$ cat config.mk
export PLATFORM = asap7
export DESIGN_NAME = unified_mem_arbiter
export DESIGN_NICKNAME = d
export VERILOG_FILES = /design/src/rtl/unified_mem_arbiter.sv
export SDC_FILE = /design/constraint.sdc
export NUM_CORES = 1
export LEC_CHECK = 0
export CAP_MARGIN = 20
export CORE_MARGIN = 0.5
export CORE_UTILIZATION = 45
export CORNER = BC
export CTS_CLUSTER_DIAMETER = 30
export DETAILED_ROUTE_END_ITERATION = 8
export DONT_BUFFER_PORTS = 1
export MAX_ROUTING_LAYER = M5
export SLEW_MARGIN = 0
export SYNTH_ARGS = -nofsm -noshare
export SYNTH_HDL_FRONTEND = slang
export SYNTH_SLANG_ARGS = --single-unit
$ cat constraint.sdc
# times in ps, capacitances in fF
create_clock -name clk -period 600 [get_ports clk]
set_clock_uncertainty 5 [all_clocks]
set_input_delay 30 -clock clk [delete_from_list [all_inputs] [get_ports clk]]
set_output_delay 30 -clock clk [all_outputs]
set_load 3 [all_outputs]
$ cat src/rtl/unified_mem_arbiter.sv
`default_nettype none
// ============================================================================
// Module   : unified_mem_arbiter
// Purpose  : Shares one single-port unified memory between the instruction
//            fetch requester and the data (MEM-stage) requester. Data accesses
//            win ties. The returned read data is captured per requester. The
//            pipe_load output advances the pipeline only once every pending
//            access for the current cycle has completed. A response timeout
//            aborts a stalled access and raises a sticky error.
// Ports    : clk, rst (sync, active-low)
//            if_req/if_addr -> if_rdata/if_ack            fetch requester
//            d_req/d_we/d_be/d_addr/d_wdata -> d_rdata/d_ack  data requester
//            mem_en/mem_we/mem_be/mem_addr/mem_wdata,
//            mem_rdata/mem_ready                          memory port
//            pipe_load                                    pipeline Load enable
//            err                                          sticky timeout flag
// Revision : 1.0 - initial release
// ============================================================================
module unified_mem_arbiter #(
  parameter int ADDR_W  = 32,
  parameter int DATA_W  = 32,
  parameter int TIMEOUT = 64
) (
  input  logic                clk,
  input  logic                rst,
  input  logic                if_req,
  input  logic [ADDR_W-1:0]   if_addr,
  output logic [DATA_W-1:0]   if_rdata,
  output logic                if_ack,
  input  logic                d_req,
  input  logic                d_we,
  input  logic [DATA_W/8-1:0] d_be,
  input  logic [ADDR_W-1:0]   d_addr,
  input  logic [DATA_W-1:0]   d_wdata,
  output logic [DATA_W-1:0]   d_rdata,
  output logic                d_ack,
  output logic                mem_en,
  output logic                mem_we,
  output logic [DATA_W/8-1:0] mem_be,
  output logic [ADDR_W-1:0]   mem_addr,
  output logic [DATA_W-1:0]   mem_wdata,
  input  logic [DATA_W-1:0]   mem_rdata,
  input  logic                mem_ready,
  output logic                pipe_load,
  output logic                err
);

  localparam int                 C_BE_W  = DATA_W / 8;
  localparam int                 C_CNT_W = $clog2(TIMEOUT);
  localparam logic [C_CNT_W-1:0] C_TERM  = C_CNT_W'(TIMEOUT - 1);

  typedef enum logic [1:0] {
    S_IDLE  = 2'd0,
    S_FETCH = 2'd1,
    S_DATA  = 2'd2
  } state_t;

  state_t               r_state;
  state_t               w_state_nxt;

  logic                 r_if_done;
  logic                 r_d_done;
  logic [C_CNT_W-1:0]   r_cnt;
  logic                 r_if_ack;
  logic                 r_d_ack;
  logic [DATA_W-1:0]    r_if_rdata;
  logic [DATA_W-1:0]    r_d_rdata;
  logic                 r_err;
  logic                 r_mem_en;
  logic                 r_mem_we;
  logic [C_BE_W-1:0]    r_mem_be;
  logic [ADDR_W-1:0]    r_mem_addr;
  logic [DATA_W-1:0]    r_mem_wdata;

  logic                 w_if_pend;
  logic                 w_d_pend;
  logic                 w_if_go;
  logic                 w_d_go;
  logic                 w_term;
  logic                 w_start_fetch;
  logic                 w_start_data;
  logic                 w_done;
  logic                 w_abort;

  // A requester is pending until its access has been acknowledged within the
  // current pipeline cycle; the ack cycle itself already counts as served.
  assign w_if_pend = if_req & ~r_if_done;
  assign w_d_pend  = d_req  & ~r_d_done;
  assign w_if_go   = w_if_pend & ~r_if_ack;
  assign w_d_go    = w_d_pend  & ~r_d_ack;
  assign w_term    = (r_cnt == C_TERM);

  // Combinational so the pipeline can advance in the same cycle as the last ack.
  assign pipe_load = w_if_go_n() & w_d_go_n() & rst;

  function automatic logic w_if_go_n();
    return ~(w_if_pend & ~r_if_ack);
  endfunction

  function automatic logic w_d_go_n();
    return ~(w_d_pend & ~r_d_ack);
  endfunction

  // --------------------------------------------------------------------------
  // FSM: state register
  // --------------------------------------------------------------------------
  always_ff @(posedge clk) begin
    if (!rst) begin
      r_state <= S_IDLE;
    end else begin
      r_state <= w_state_nxt;
    end
  end

  // --------------------------------------------------------------------------
  // FSM: next state and control strobes
  // --------------------------------------------------------------------------
  always_comb begin
    w_state_nxt   = r_state;
    w_start_fetch = 1'b0;
    w_start_data  = 1'b0;
    w_done        = 1'b0;
    w_abort       = 1'b0;
    case (r_state)
      S_IDLE: begin
        // The data access belongs to the older instruction, so it goes first.
        if (w_d_go) begin
          w_state_nxt  = S_DATA;
          w_start_data = 1'b1;
        end else if (w_if_go) begin
          w_state_nxt   = S_FETCH;
          w_start_fetch = 1'b1;
        end
      end
      S_FETCH, S_DATA: begin
        // A response arriving on the terminal count still wins over the abort.
        if (mem_ready) begin
          w_state_nxt = S_IDLE;
          w_done      = 1'b1;
        end else if (w_term) begin
          w_state_nxt = S_IDLE;
          w_abort     = 1'b1;
        end
      end
      default: begin
        w_state_nxt = S_IDLE;
      end
    endcase
  end

  // --------------------------------------------------------------------------
  // Datapath: memory port, captured read data, acks, done flags, timeout
  // --------------------------------------------------------------------------
  always_ff @(posedge clk) begin
    if (!rst) begin
      r_if_done   <= 1'b0;
      r_d_done    <= 1'b0;
      r_cnt       <= '0;
      r_if_ack    <= 1'b0;
      r_d_ack     <= 1'b0;
      r_if_rdata  <= '0;
      r_d_rdata   <= '0;
      r_err       <= 1'b0;
      r_mem_en    <= 1'b0;
      r_mem_we    <= 1'b0;
      r_mem_be    <= '0;
      r_mem_addr  <= '0;
      r_mem_wdata <= '0;
    end else begin
      r_if_ack <= 1'b0;
      r_d_ack  <= 1'b0;

      // pipe_load starts a new pipeline cycle, so it outranks a same-cycle ack.
      if (pipe_load) begin
        r_if_done <= 1'b0;
        r_d_done  <= 1'b0;
      end else begin
        if (r_if_ack) r_if_done <= 1'b1;
        if (r_d_ack)  r_d_done  <= 1'b1;
      end

      if (w_start_fetch) begin
        r_mem_en    <= 1'b1;
        r_mem_we    <= 1'b0;
        r_mem_be    <= '1;
        r_mem_addr  <= if_addr;
        r_mem_wdata <= '0;
        r_cnt       <= '0;
      end else if (w_start_data) begin
        r_mem_en    <= 1'b1;
        r_mem_we    <= d_we;
        r_mem_be    <= d_be;
        r_mem_addr  <= d_addr;
        r_mem_wdata <= d_wdata;
        r_cnt       <= '0;
      end else if (w_done || w_abort) begin
        r_mem_en    <= 1'b0;
        r_mem_we    <= 1'b0;
        r_mem_be    <= '0;
        r_mem_addr  <= '0;
        r_mem_wdata <= '0;
        r_cnt       <= '0;
        if (r_state == S_FETCH) begin
          r_if_ack   <= 1'b1;
          r_if_rdata <= w_done ? mem_rdata : '0;
        end else begin
          r_d_ack <= 1'b1;
          if (w_abort) begin
            r_d_rdata <= '0;
          end else if (!r_mem_we) begin
            r_d_rdata <= mem_rdata;
          end
        end
        if (w_abort) r_err <= 1'b1;
      end else if (r_mem_en) begin
        r_cnt <= r_cnt + C_CNT_W'(1);
      end
    end
  end

  assign if_rdata  = r_if_rdata;
  assign if_ack    = r_if_ack;
  assign d_rdata   = r_d_rdata;
  assign d_ack     = r_d_ack;
  assign mem_en    = r_mem_en;
  assign mem_we    = r_mem_we;
  assign mem_be    = r_mem_be;
  assign mem_addr  = r_mem_addr;
  assign mem_wdata = r_mem_wdata;
  assign err       = r_err;

endmodule
`default_nettype wire

==> impl_results.md, run 1 <==
- Nets: 1,217
- Vias/cell: 6.980
- Hold path startpoint: mem_rdata[18]
- Worst-Skew Late Latency: 62 ps
- CTS Buf Count: 17
- CTS Sinks: 147
- Clock share of power: 39.2%
- CP bufs+invs: 1
- CTS clk-pin slew, worst paths: 13 ps
- Final Hold Violating Endpoints: 0
- Clock Tree Root: BUFx4
- RSZ-0062 raised after global routing: no
- Status: finished clean
- Setup slack after layout: 303.4 ps
- Cell row count: 54
- Kind of critical path: reg2reg
- Largest net degree at the start of global routing: 157
- Slew headroom: 27.54%
- Synth Register Bits: 147
- Worst Tran Pin Value: 231.9 ps
- Multi-input logic area: 41.64 sq um
- Final Wtd Congestion: 0.6275
- TNS Setup: 0 ps
- Worst path arrival time: 349 ps
- Hold EP: d_rdata[18]$_SDFFE_PN0P_
- Placement Setup Slack: 322.9 ps
- Power share of the sequential group: 41.9%
- Max-cap violation count: 0
- Yosys cell types: 26
- Max Slew Vio Count: 0
- Die Ht: 15.63 um
- Total Power: 984.5 uW
- Pwr/cell area: 7825 nW/um^2
- Drt wl/cell: 2.048 um
- Worst setup EP type: flip-flop
- Die ar.: 244.1 sq um
- Initial Util: 45.28%
- Routed vias: 8,376
- Antenna Cells: 0
- Syn Nets: 917
- Crit path max-delay family: compound AO/OA/AOI/OAI gates
- Flop2flop setup slack: 303 ps
- Critical R2R Capture: mem_wdata[6]$_SDFFE_PP0P_
- Switching power: 280.5 uW
- Share of async-settable or async-resettable flops after synthesis: 0%
- Levels on crit path: 5
- Peak VDD IR: 2552 uV
- TritonCTS clock tree: built
- Syn Area/Cell: 0.1236 sq um
- DRT Wirelength: 2457 um
- Ports: 276
- Core area: 212.6 sq um
- Synth Instances: 779
- Syn-to-layout area delta: 30.70%
- Iter 0 DRT Violations: 172
- DR DRC count: 0
- Register area: 42.87 sq um
- Global-route wire length before repair: 3453 um
- Worst-path fanout max: 43
- Gate power share: 18.9%
- Detail Placement HPWL: 1351 um
- Worst Hold Class: in2reg
- Total grt overflow: 0
- Max Clk Rate: 3372 MHz
- H-Tree Depth: 4
- Int Pwr: 703.9 uW
- Die width: 15.63 um
- Share of layout cells above drive strength 1: 55.22%
- Layout fillers: 996
- Yosys Warn Count: 1
- Worst R2R Path Depth: 5
- Fin crit period: 296.6 ps
- Final ANT Viol Nets: 0
- Leak Pwr: 0.08161 uW
- Worst path cell trace: OR4x1 -> OA21x2 -> OA221x2 -> AO32x1 -> BUFx2
- GRT Total Usage: 14.10%
- Main synth FF type: DFFHQNx1
- # setup viols final: 0
- IO Port Bufs: 0
- CTS Buffer Depth: 2
- Worst r2r src: r_cnt[0]$_SDFFE_PP0P_
- First drt pass iteration count: 4
- Vias in the first global route: 7,308
- CP required: 652 ps
- Post-synthesis sequential area ratio: 44.53%
- Max incr delay on CP: 70 ps
- Synthesized area: 96.26 sq um
- Startpoint Class: flip-flop
- Sw frac: 28.50%
- Hold path cells: 4
- Tcrit/Tclk final: 49.43%
- Worst path slowest cell: OA221x2
[metrics by stage]
step	cell area, sq um	hold WS (ps)	instances	utilization (%)
global placement	94.08	30.32	818	44.26
global route	125.8	0.02103	1200	59.18
floorplan	96.26	30.20	779	-
detailed placement	94.08	30.46	818	44.26
finish	125.8	2.490	1200	59.18
CTS	112.8	-27.90	1021	53.05
[registers in the layout, indices dropped and copies added, names as in the netlist, 2 cells and up]
name / flops
if_rdata: 32
r_state: 2
d_rdata: 32
mem_be: 4
r_cnt: 6
mem_addr: 32
mem_wdata: 32
[power groups by stage]
stage          sequential, uW  clock [uW]  combinational [uW]
2_1_floorplan             421           0                 126
3_3_place_gp              424           0                 115
3_5_place_dp              425           0                 116
4_1_cts                   413         389                 155
5_1_grt                   413         401                 192
6_report                  413         386                 186
[worst max path at each step]
stage | startpoint | end
final | r_cnt[0]$_SDFFE_PP0P_ | mem_wdata[6]$_SDFFE_PP0P_
after global routing | r_cnt[0]$_SDFFE_PP0P_ | mem_wdata[13]$_SDFFE_PP0P_
after CTS | r_cnt[0]$_SDFFE_PP0P_ | mem_wdata[13]$_SDFFE_PP0P_
after detailed placement | mem_we$_SDFFE_PP0P_ | d_rdata[22]$_SDFFE_PN0P_
after global placement | mem_we$_SDFFE_PP0P_ | d_rdata[17]$_SDFFE_PN0P_
after floorplan | r_cnt[0]$_SDFFE_PP0P_ | mem_wdata[22]$_SDFFE_PP0P_
[worst register-to-register path, stage delays in order (launching register included)]
cell and delay, ps:
DFFHQNx1 49, OR4x1 35, OA21x2 53, OA221x2 73
AO32x1 63, BUFx2 15
[cells in the mapped netlist, types with 2 or more instances]
| library cell | count | area share, % |
|---|---|---|
| DFFHQNx1 | 147 | 45 |
| INVx1 | 145 | 6.6 |
| AND2x2 | 134 | 12 |
| AO32x1 | 97 | 12 |
| OA21x2 | 70 | 7.4 |
| BUFx2 | 65 | 4.9 |
| AO21x1 | 37 | 3.4 |
| AND4x1 | 35 | 3.7 |
| AND3x1 | 8 | 0.73 |
| NAND2x1 | 8 | 0.73 |
| OA211x2 | 6 | 0.73 |
| OR2x2 | 5 | 0.45 |
| BUFx6f | 4 | 0.61 |
| OR3x1 | 4 | 0.36 |
| NOR2x1 | 2 | 0.18 |
| XOR2x2 | 2 | 0.33 |
[area by class of cell]
class / instances / share of cell area (%)
tap: 108 / 2.503
inverter: 145 / 5.041
clock buffer: 20 / 3.303
multi-input combinational: 417 / 33.10
clock inverter: 12 / 1.553
sequential: 147 / 34.07
timing repair buffer: 351 / 20.43
[logic make-up (layout without fill, tap and decap cells)]
kind of cell | Yosys count | count (layout) | synth area share (%)
AOI/OAI and AO/OA | 214 | 214 | 23.90
xor gates and xnor gates | 3 | 3 | 0.4998
buffers and inverters | 215 | 528 | 12.21
DFF | 147 | 147 | 44.53
and+or+nand+nor | 200 | 200 | 18.86
[what timing repair did]
item,in CTS,in global routing
endpoints found under the hold margin,141,110
setup buffers,0,0
hold buffers,171,179
[placed cells by master (no fill, tap or decap), types with 2 or more instances in the layout]
cell / count
OR3x1: 4
INVx1: 145
DFFHQNx1: 147
NAND2x1: 8
INVx3: 2
AND4x1: 35
OA21x2: 70
AO21x1: 37
NOR2x1: 2
AO32x1: 97
BUFx10: 16
AND3x1: 8
OR2x2: 5
INVx6: 4
INVx5: 2
OA211x2: 6
CKINVDCx5p33: 2
BUFx2: 349
AND2x2: 134
XOR2x2: 2
[layer usage]
metal	up-vias	wire length [um]	GRT usage, %
M5	0	129	3.894
M4	191	266	5.010
M6	0	0	-
M1	3243	-	-
M3	683	1248	22.25
M2	4259	812	21.87
M7	-	0	-
No activity file was read; power rests on OpenSTA's default activity.
==> inputs of run 2 (changes only) <==
ABC_AREA = 1   (was default)
clock period = 310 ps   (was 600 ps; I/O delays follow)
==> run 2 against run 1 <==
The run now ends with negative hold slack unresolved. Final cell count grew 19%. Synthesized area is 18% higher. Utilization rose by 2.2 points. Sequential cell count unchanged. Die area up 17%. Power is 130% higher. Critical path type unchanged.
==> impl_results.md, run 2 <==
- Final ANT Viol Nets: 0 (unchanged)
- Die Ht: 16.90 um (was 15.63 um)
- Yosys top cell area share: 37.70% (was 44.53%)
- Worst r2r src: r_state[1]$_SDFFE_PN0P_ (was r_cnt[0]$_SDFFE_PP0P_)
- Vias in the first global route: 8,033 (was 7,308)
- Setup repair bufs after CTS: 0 (unchanged)
- Syn Nets: 1,028 (was 917)
- Most common cell after layout, fill and taps aside: BUFx2 (unchanged)
- Fin crit period: 293.5 ps (was 296.6 ps)
- Global-route wire length before repair: 3853 um (was 3453 um)
- Worst setup startpoint: r_state[1]$_SDFFE_PN0P_ (was r_cnt[0]$_SDFFE_PP0P_)
- Area leader, netlist: DFFHQNx1 (unchanged)
- Post-synthesis sequential area ratio: 37.70% (was 44.53%)
- Routed vias: 9,144 (was 8,376)
- Setup slack after layout: 16.46 ps (was 303.4 ps)
- Detail Placement HPWL: 1670 um (was 1351 um)
- Worst-Skew Late Latency: 62 ps (about the same)
- Startpoint Class: flip-flop (unchanged)
- Hold buffer count at cts: 199 (was 171)
- CTS Buf Count: 17 (unchanged)
- Final Hold Violating Endpoints: 56 (was 0)
- TritonCTS clock tree: built (unchanged)
- Max Clk Rate: 3407 MHz (was 3372 MHz)
- Drt wl/cell: 1.893 um (was 2.048 um)
- Yosys cell types: 25 (was 26)
- Max Slew Vio Count: 0 (unchanged)
- Main synth FF type: DFFHQNx1 (unchanged)
- # setup viols final: 0 (unchanged)
- DRT Wirelength: 2701 um (was 2457 um)
- Vias/cell: 6.408 (was 6.980)
- Dpl cells: 957 (was 818)
- Leak Pwr: 0.09569 uW (was 0.08161 uW)
- Commonest cells after routing, fill and taps aside: BUFx2 (438), INVx1 (183), AOI21x1 (166) (was BUFx2 (349), DFFHQNx1 (147), INVx1 (145))
- Clock Tree Root: BUFx4 (unchanged)
- Synth Register Bits: 147 (unchanged)
- Cell row count: 58 (was 54)
- Die ar.: 285.4 sq um (was 244.1 sq um)
- CTS Buffer Depth: 2 (unchanged)
- Initial Util: 45.89% (was 45.28%)
- Die width: 16.90 um (was 15.63 um)
- IO Port Bufs: 0 (unchanged)
- GRT Total Usage: 13.60% (was 14.10%)
- Synth Instances: 890 (was 779)
- Placement Setup Slack: 63.66 ps (was 322.9 ps)
- Cts repair resizes: 0
- Final Non-Filler Cells: 1,427 (was 1,200)
- H-Tree Depth: 4 (unchanged)
- Status: complete, but fails checks (was finished clean)
- Total grt overflow: 0 (unchanged)
- Peak VDD IR: 6355 uV (was 2552 uV)
- Ports: 276 (unchanged)
- Pwr/cell area: 14,770 nW/um^2 (was 7825 nW/um^2)
- Slew headroom: 56.73% (was 27.54%)
- Failing checks: negative hold slack
- Total Power: 2246 uW (was 984.5 uW)
- Core area: 247.8 sq um (was 212.6 sq um)
- Fin Hold WS: -16.89 ps (was 2.490 ps)
- Yosys Warn Count: 1 (unchanged)
- CTS Sinks: 147 (unchanged)
- Share of async-settable or async-resettable flops after synthesis: 0% (unchanged)
- Synth cell count leaders: INVx1 (184), AOI21x1 (166), DFFHQNx1 (147) (was DFFHQNx1 (147), INVx1 (145), AND2x2 (134))
- Antenna Cells: 0 (unchanged)
- Synthesized area: 113.7 sq um (was 96.26 sq um)
- Nets: 1,436 (was 1,217)
- Worst-path fanout max: 35 (was 43)
- Kind of critical path: reg2reg (unchanged)
- Hold path startpoint: d_addr[16] (was mem_rdata[18])
- Worst Tran Pin Value: 138.5 ps (was 231.9 ps)
- First drt pass iteration count: 4 (unchanged)
- TNS Setup: 0 ps (unchanged)
- Tcrit/Tclk final: 94.69% (was 49.43%)
- Iter 0 DRT Violations: 133 (was 172)
- Most frequent cell after synthesis: INVx1 (was DFFHQNx1)
- CTS clk-pin slew, worst paths: 15 ps (was 13 ps)
- Largest net degree at the start of global routing: 61 (was 157)
- Worst path arrival time: 343 ps (was 349 ps)
- Worst Hold Class: in2reg (unchanged)
- Share of layout cells above drive strength 1: 39.13% (was 55.22%)
- Worst setup EP type: flip-flop (unchanged)
- Syn-to-layout area delta: 33.76% (was 30.70%)
- RSZ-0062 raised after global routing: no (unchanged)
- Syn Area/Cell: 0.1277 sq um (was 0.1236 sq um)
- Leading post-synthesis cells by cell area: DFFHQNx1 (38%), AOI21x1 (17%), OAI21x1 (10%), NAND3x1 (10%), INVx1 (7.1%) (was DFFHQNx1 (45%), AND2x2 (12%), AO32x1 (12%), OA21x2 (7.4%), INVx1 (6.6%))
- Final Wtd Congestion: 0.5911 (was 0.6275)
- CP required: 359 ps (was 652 ps)
- DR DRC count: 0 (unchanged)
- Max-cap violation count: 0 (unchanged)
[run 2: changes by cell type in the layout (fill, tap and decap cells not counted), sizes merged, moves of 16 or more]
cell | before | now
AND2 | 134 | 2
AND3 | 8 | 37
AND4 | 35 | 1
AO21 | 37 | 5
AO32 | 97 | 0
AOI21 | 1 | 166
BUF | 371 | 479
INV | 154 | 190
NAND2 | 8 | 75
NAND3 | 1 | 71
NOR2 | 2 | 18
OA21 | 70 | 2
OAI21 | 1 | 102
[run 2: per-stage QoR]
step / area (sq um) / hold WS [ps] / utilization, %
after floorplan: 113.7 / 13.64 / -
after global placement: 113.4 / 13.26 / 45.76
after detailed placement: 113.4 / 13.34 / 45.76
after CTS: 134.7 / -50.92 / 54.35
after global routing: 152.1 / -19.47 / 61.38
final: 152.1 / -16.89 / 61.38
[run 2: routing by layer]
metal / vias to the layer above / GRT usage [%] / wire length [um]
M1: 3635 / - / -
M7: - / - / 0
M2: 4768 / 21.58 / 934
M4: 167 / 5.126 / 285
M3: 574 / 20.89 / 1347
M6: 0 / - / 0
M5: 0 / 3.712 / 133
[run 2: worst paths after layout]
kind	endpoint	slack [ps]	depth (start not counted)
worst max register to register	mem_addr[20]$_SDFFE_PN0P_	16	9
worst max-delay path	mem_addr[20]$_SDFFE_PN0P_	16	9
worst min-delay path	mem_addr[16]$_SDFFE_PN0P_	-17	5
worst min register to register	mem_wdata[26]$_SDFFE_PP0P_	42	2
[run 2: cells by family (layout without fill, tap and decap cells)]
family,after synthesis,count (layout),synth area share (%)
compound gates,277,277,28.26
buf+inv,253,674,12.16
simple gates,206,206,20.89
flops,147,147,37.70
xor+xnor,7,7,0.9874
[run 2: worst max-delay path: stages, from the launching register on]
cell and delay [ps]:
DFFHQNx1 63, AND2x4 36, AND3x1 31, BUFx3 39, AOI21x1 13, BUFx2 18, BUFx2 13, BUFx2 13
AOI21x1 7, BUFx2 16
[run 2: power breakdown]
part	leakage [uW]	total [uW]	internal, uW	switching [uW]
combinational	0.0663	637	238	399
clock	0.00536	786	443	343
sequential	0.0241	823	797	26.1
[run 2: layout make-up]
type / count / area (sq um)
timing repair buffer: 458 / 33.97
clock inverter: 11 / 2.274
clock buffer: 21 / 4.505
sequential: 147 / 42.87
multi-input combinational: 490 / 57.01
tap: 116 / 3.383
inverter: 184 / 8.077
fill: 1230 / 95.69
==> inputs of run 3 (changes only) <==
clock period = 270 ps   (was 310 ps; I/O delays follow)
==> run 3 against run 2 <==
The flow still finishes with violations (negative hold slack). Die area did not move. Non-clock buffer count rose by 4. First-iteration DRC count fell by 31%. Global-route usage fell by 0.31 points. Via count fell by 1.0%. Register-to-register slack got worse by 14 ps. Critical path depth did not move. Critical path type unchanged. Critical endpoint is now mem_addr[8]$_SDFFE_PN0P_. Largest cell class unchanged.
==> impl_results.md, run 3 (synthesis gave the netlist of run 2 again) <==
- CTS Buffer Depth: 2 (unchanged)
- Post-Route Utilization: 61.33% (was 61.38%)
- Max incr delay on CP: 49 ps (was 63 ps)
- CTS Buf Count: 17 (unchanged)
- Core area: 247.8 sq um (unchanged)
- Most used cell, CP: BUFx2 (unchanged)
- DR DRC count: 0 (unchanged)
- Setup slack after layout: 2.341 ps (was 16.46 ps)
- CP required: 320 ps (was 359 ps)
- Worst Hold Class: in2reg (unchanged)
- Syn-to-layout area delta: 33.66% (was 33.76%)
- Placement Setup Slack: 31.59 ps (was 63.66 ps)
- CTS Sinks: 147 (unchanged)
- Die Ht: 16.90 um (unchanged)
- Pwr/cell area: 16,780 nW/um^2 (was 14,770 nW/um^2)
- Clock Tree Root: BUFx4 (unchanged)
- Worst path cell trace: AND2x4 -> AND3x1 -> BUFx3 -> AOI21x1 -> BUFx2 -> BUFx2 -> BUFx2 -> AOI21x1 -> BUFx2 (unchanged)
- Cell row count: 58 (unchanged)
- Die width: 16.90 um (unchanged)
- Die ar.: 285.4 sq um (unchanged)
- Final ANT Viol Nets: 0 (unchanged)
- Share of layout cells above drive strength 1: 39.27% (was 39.13%)
- Worst setup EP type: flip-flop (unchanged)
- Worst R2R Path Depth: 9 (unchanged)
- Global-route wire length before repair: 3769 um (was 3853 um)
- H-Tree Depth: 4 (unchanged)
- Tcrit/Tclk final: 99.13% (was 94.69%)
- Slew headroom: 44.25% (was 56.73%)
- Routed vias: 9,050 (was 9,144)
- Worst-path fanout max: 35 (unchanged)
- Iter 0 DRT Violations: 92 (was 133)
- Int Pwr: 1690 uW (was 1478 uW)
- TritonCTS clock tree: built (unchanged)
- Switching power: 860.0 uW (was 768.0 uW)
- GRT Total Usage: 13.29% (was 13.60%)
- Status: complete, but fails checks (unchanged)
- Ports: 276 (unchanged)
- Max Slew Vio Count: 0 (unchanged)
- Worst r2r src: r_state[0]$_SDFFE_PN0P_ (was r_state[1]$_SDFFE_PN0P_)
- Worst setup startpoint: r_state[0]$_SDFFE_PN0P_ (was r_state[1]$_SDFFE_PN0P_)
- Worst Tran Pin Value: 178.4 ps (was 138.5 ps)
- Hold path cells: 4 (was 5)
- Drt wl/cell: 1.866 um (was 1.893 um)
- Leak Pwr: 0.09652 uW (was 0.09569 uW)
- Peak VDD IR: 6768 uV (was 6355 uV)
- Fin Hold WS: -30.55 ps (was -16.89 ps)
- CTS clk-pin slew, worst paths: 13 ps (was 15 ps)
- Startpoint Class: flip-flop (unchanged)
- Final Hold Violating Endpoints: 60 (was 56)
- Fin crit period: 267.7 ps (was 293.5 ps)
- TNS Setup: 0 ps (unchanged)
- Total Power: 2550 uW (was 2246 uW)
- Largest net degree at the start of global routing: 71 (was 61)
- Power share of the sequential group: 37.0% (was 36.6%)
- Failing checks: negative hold slack (unchanged)
- Worst-Skew Late Latency: 62 ps (about the same)
- Clock share of power: 34.0% (was 35.0%)
- IO Port Bufs: 0 (unchanged)
- Detail Placement HPWL: 1648 um (was 1670 um)
- Most common cell after layout, fill and taps aside: BUFx2 (unchanged)
- Gate power share: 29.0% (was 28.4%)
- Flop2flop setup slack: 2 ps (was 16 ps)
- Worst path slowest cell: DFFHQNx1 (unchanged)
- Nets: 1,440 (was 1,436)
- Worst path arrival time: 317 ps (was 343 ps)
- Critical R2R Capture: mem_addr[8]$_SDFFE_PN0P_ (was mem_addr[20]$_SDFFE_PN0P_)
- Vias/cell: 6.329 (was 6.408)
- Sw frac: 33.73% (was 34.20%)
- First drt pass iteration count: 6 (was 4)
- Initial Util: 45.89% (unchanged)
- # setup viols final: 0 (unchanged)
- Crit path to: mem_addr[8]$_SDFFE_PN0P_ (was mem_addr[20]$_SDFFE_PN0P_)
- Final Wtd Congestion: 0.5983 (was 0.5911)
- Max-cap violation count: 0 (unchanged)
- Vias in the first global route: 7,973 (was 8,033)
- Antenna Cells: 0 (unchanged)
- DRT Wirelength: 2669 um (was 2701 um)
- Commonest cells after routing, fill and taps aside: BUFx2 (439), INVx1 (183), AOI21x1 (166) (was BUFx2 (438), INVx1 (183), AOI21x1 (166))
- Total grt overflow: 0 (unchanged)
- Kind of critical path: reg2reg (unchanged)
- Max Clk Rate: 3736 MHz (was 3407 MHz)
run 3: changes by cell type in the layout (fill, tap and decap cells not counted), sizes merged:
cell	previous run	this run
BUF	479	483
CKINVDC	5	2
INV	190	192
run 3: worst min path at each step:
| stage | endpoint | slack (ps) | startpoint |
|---|---|---|---|
| final | mem_addr[26]$_SDFFE_PN0P_ | -31 | d_addr[26] |
| after global routing | mem_addr[26]$_SDFFE_PN0P_ | -33 | d_addr[26] |
| after CTS | if_rdata[26]$_SDFFE_PN0P_ | -52 | mem_rdata[26] |
| after detailed placement | d_ack$_SDFF_PP0_ | 11 | rst |
| after global placement | d_ack$_SDFF_PP0_ | 11 | rst |
| after floorplan | mem_wdata[0]$_SDFFE_PP0P_ | 12 | d_wdata[0] |
run 3: layout make-up:
| type | count | area, sq um |
|---|---|---|
| flip-flops and latches | 147 | 42.87 |
| well taps | 116 | 3.383 |
| clock inverters | 10 | 1.443 |
| fillers | 1219 | 95.81 |
| clock buffers | 21 | 4.476 |
| repair buffers | 462 | 34.72 |
| inverters | 184 | 8.077 |
| multi-input cells | 490 | 57.01 |
run 3: metrics by stage:
| step | area [sq um] | instances |
|---|---|---|
| 2_1_floorplan | 113.7 | 890 |
| 3_3_place_gp | 114.0 | 960 |
| 3_5_place_dp | 114.0 | 960 |
| 4_1_cts | 134.5 | 1190 |
| 5_1_grt | 152.0 | 1430 |
| 6_report | 152.0 | 1430 |
run 3: repair_timing:
action	4_1_cts	5_1_grt
setup buffers	0	0
gates resized for setup	0	0
endpoints found under the hold margin	146	136
hold buffers	199	240
run 3: layer usage:
metal | GRT usage [%] | routed length (um) | vias to the layer above
M6 | - | 0 | 0
M7 | - | 0 | -
M3 | 20.41 | 1326 | 552
M1 | - | - | 3642
M4 | 5.305 | 283 | 164
M2 | 20.98 | 912 | 4692
M5 | 3.455 | 147 | 0
run 3: power by group through the flow:
stage / registers (uW) / logic, uW / clock network [uW]
after floorplan: 966 / 510 / 0
after global placement: 969 / 530 / 0
after detailed placement: 970 / 536 / 0
after CTS: 944 / 631 / 876
after global routing: 946 / 771 / 902
final: 943 / 739 / 867
run 3: critical path, delay by kind of cell, from the launching register on:
kind,cells,cell delay [ps]
simple gates,2,60
buf+inv,5,98
compound gates,2,21
flops,1,49
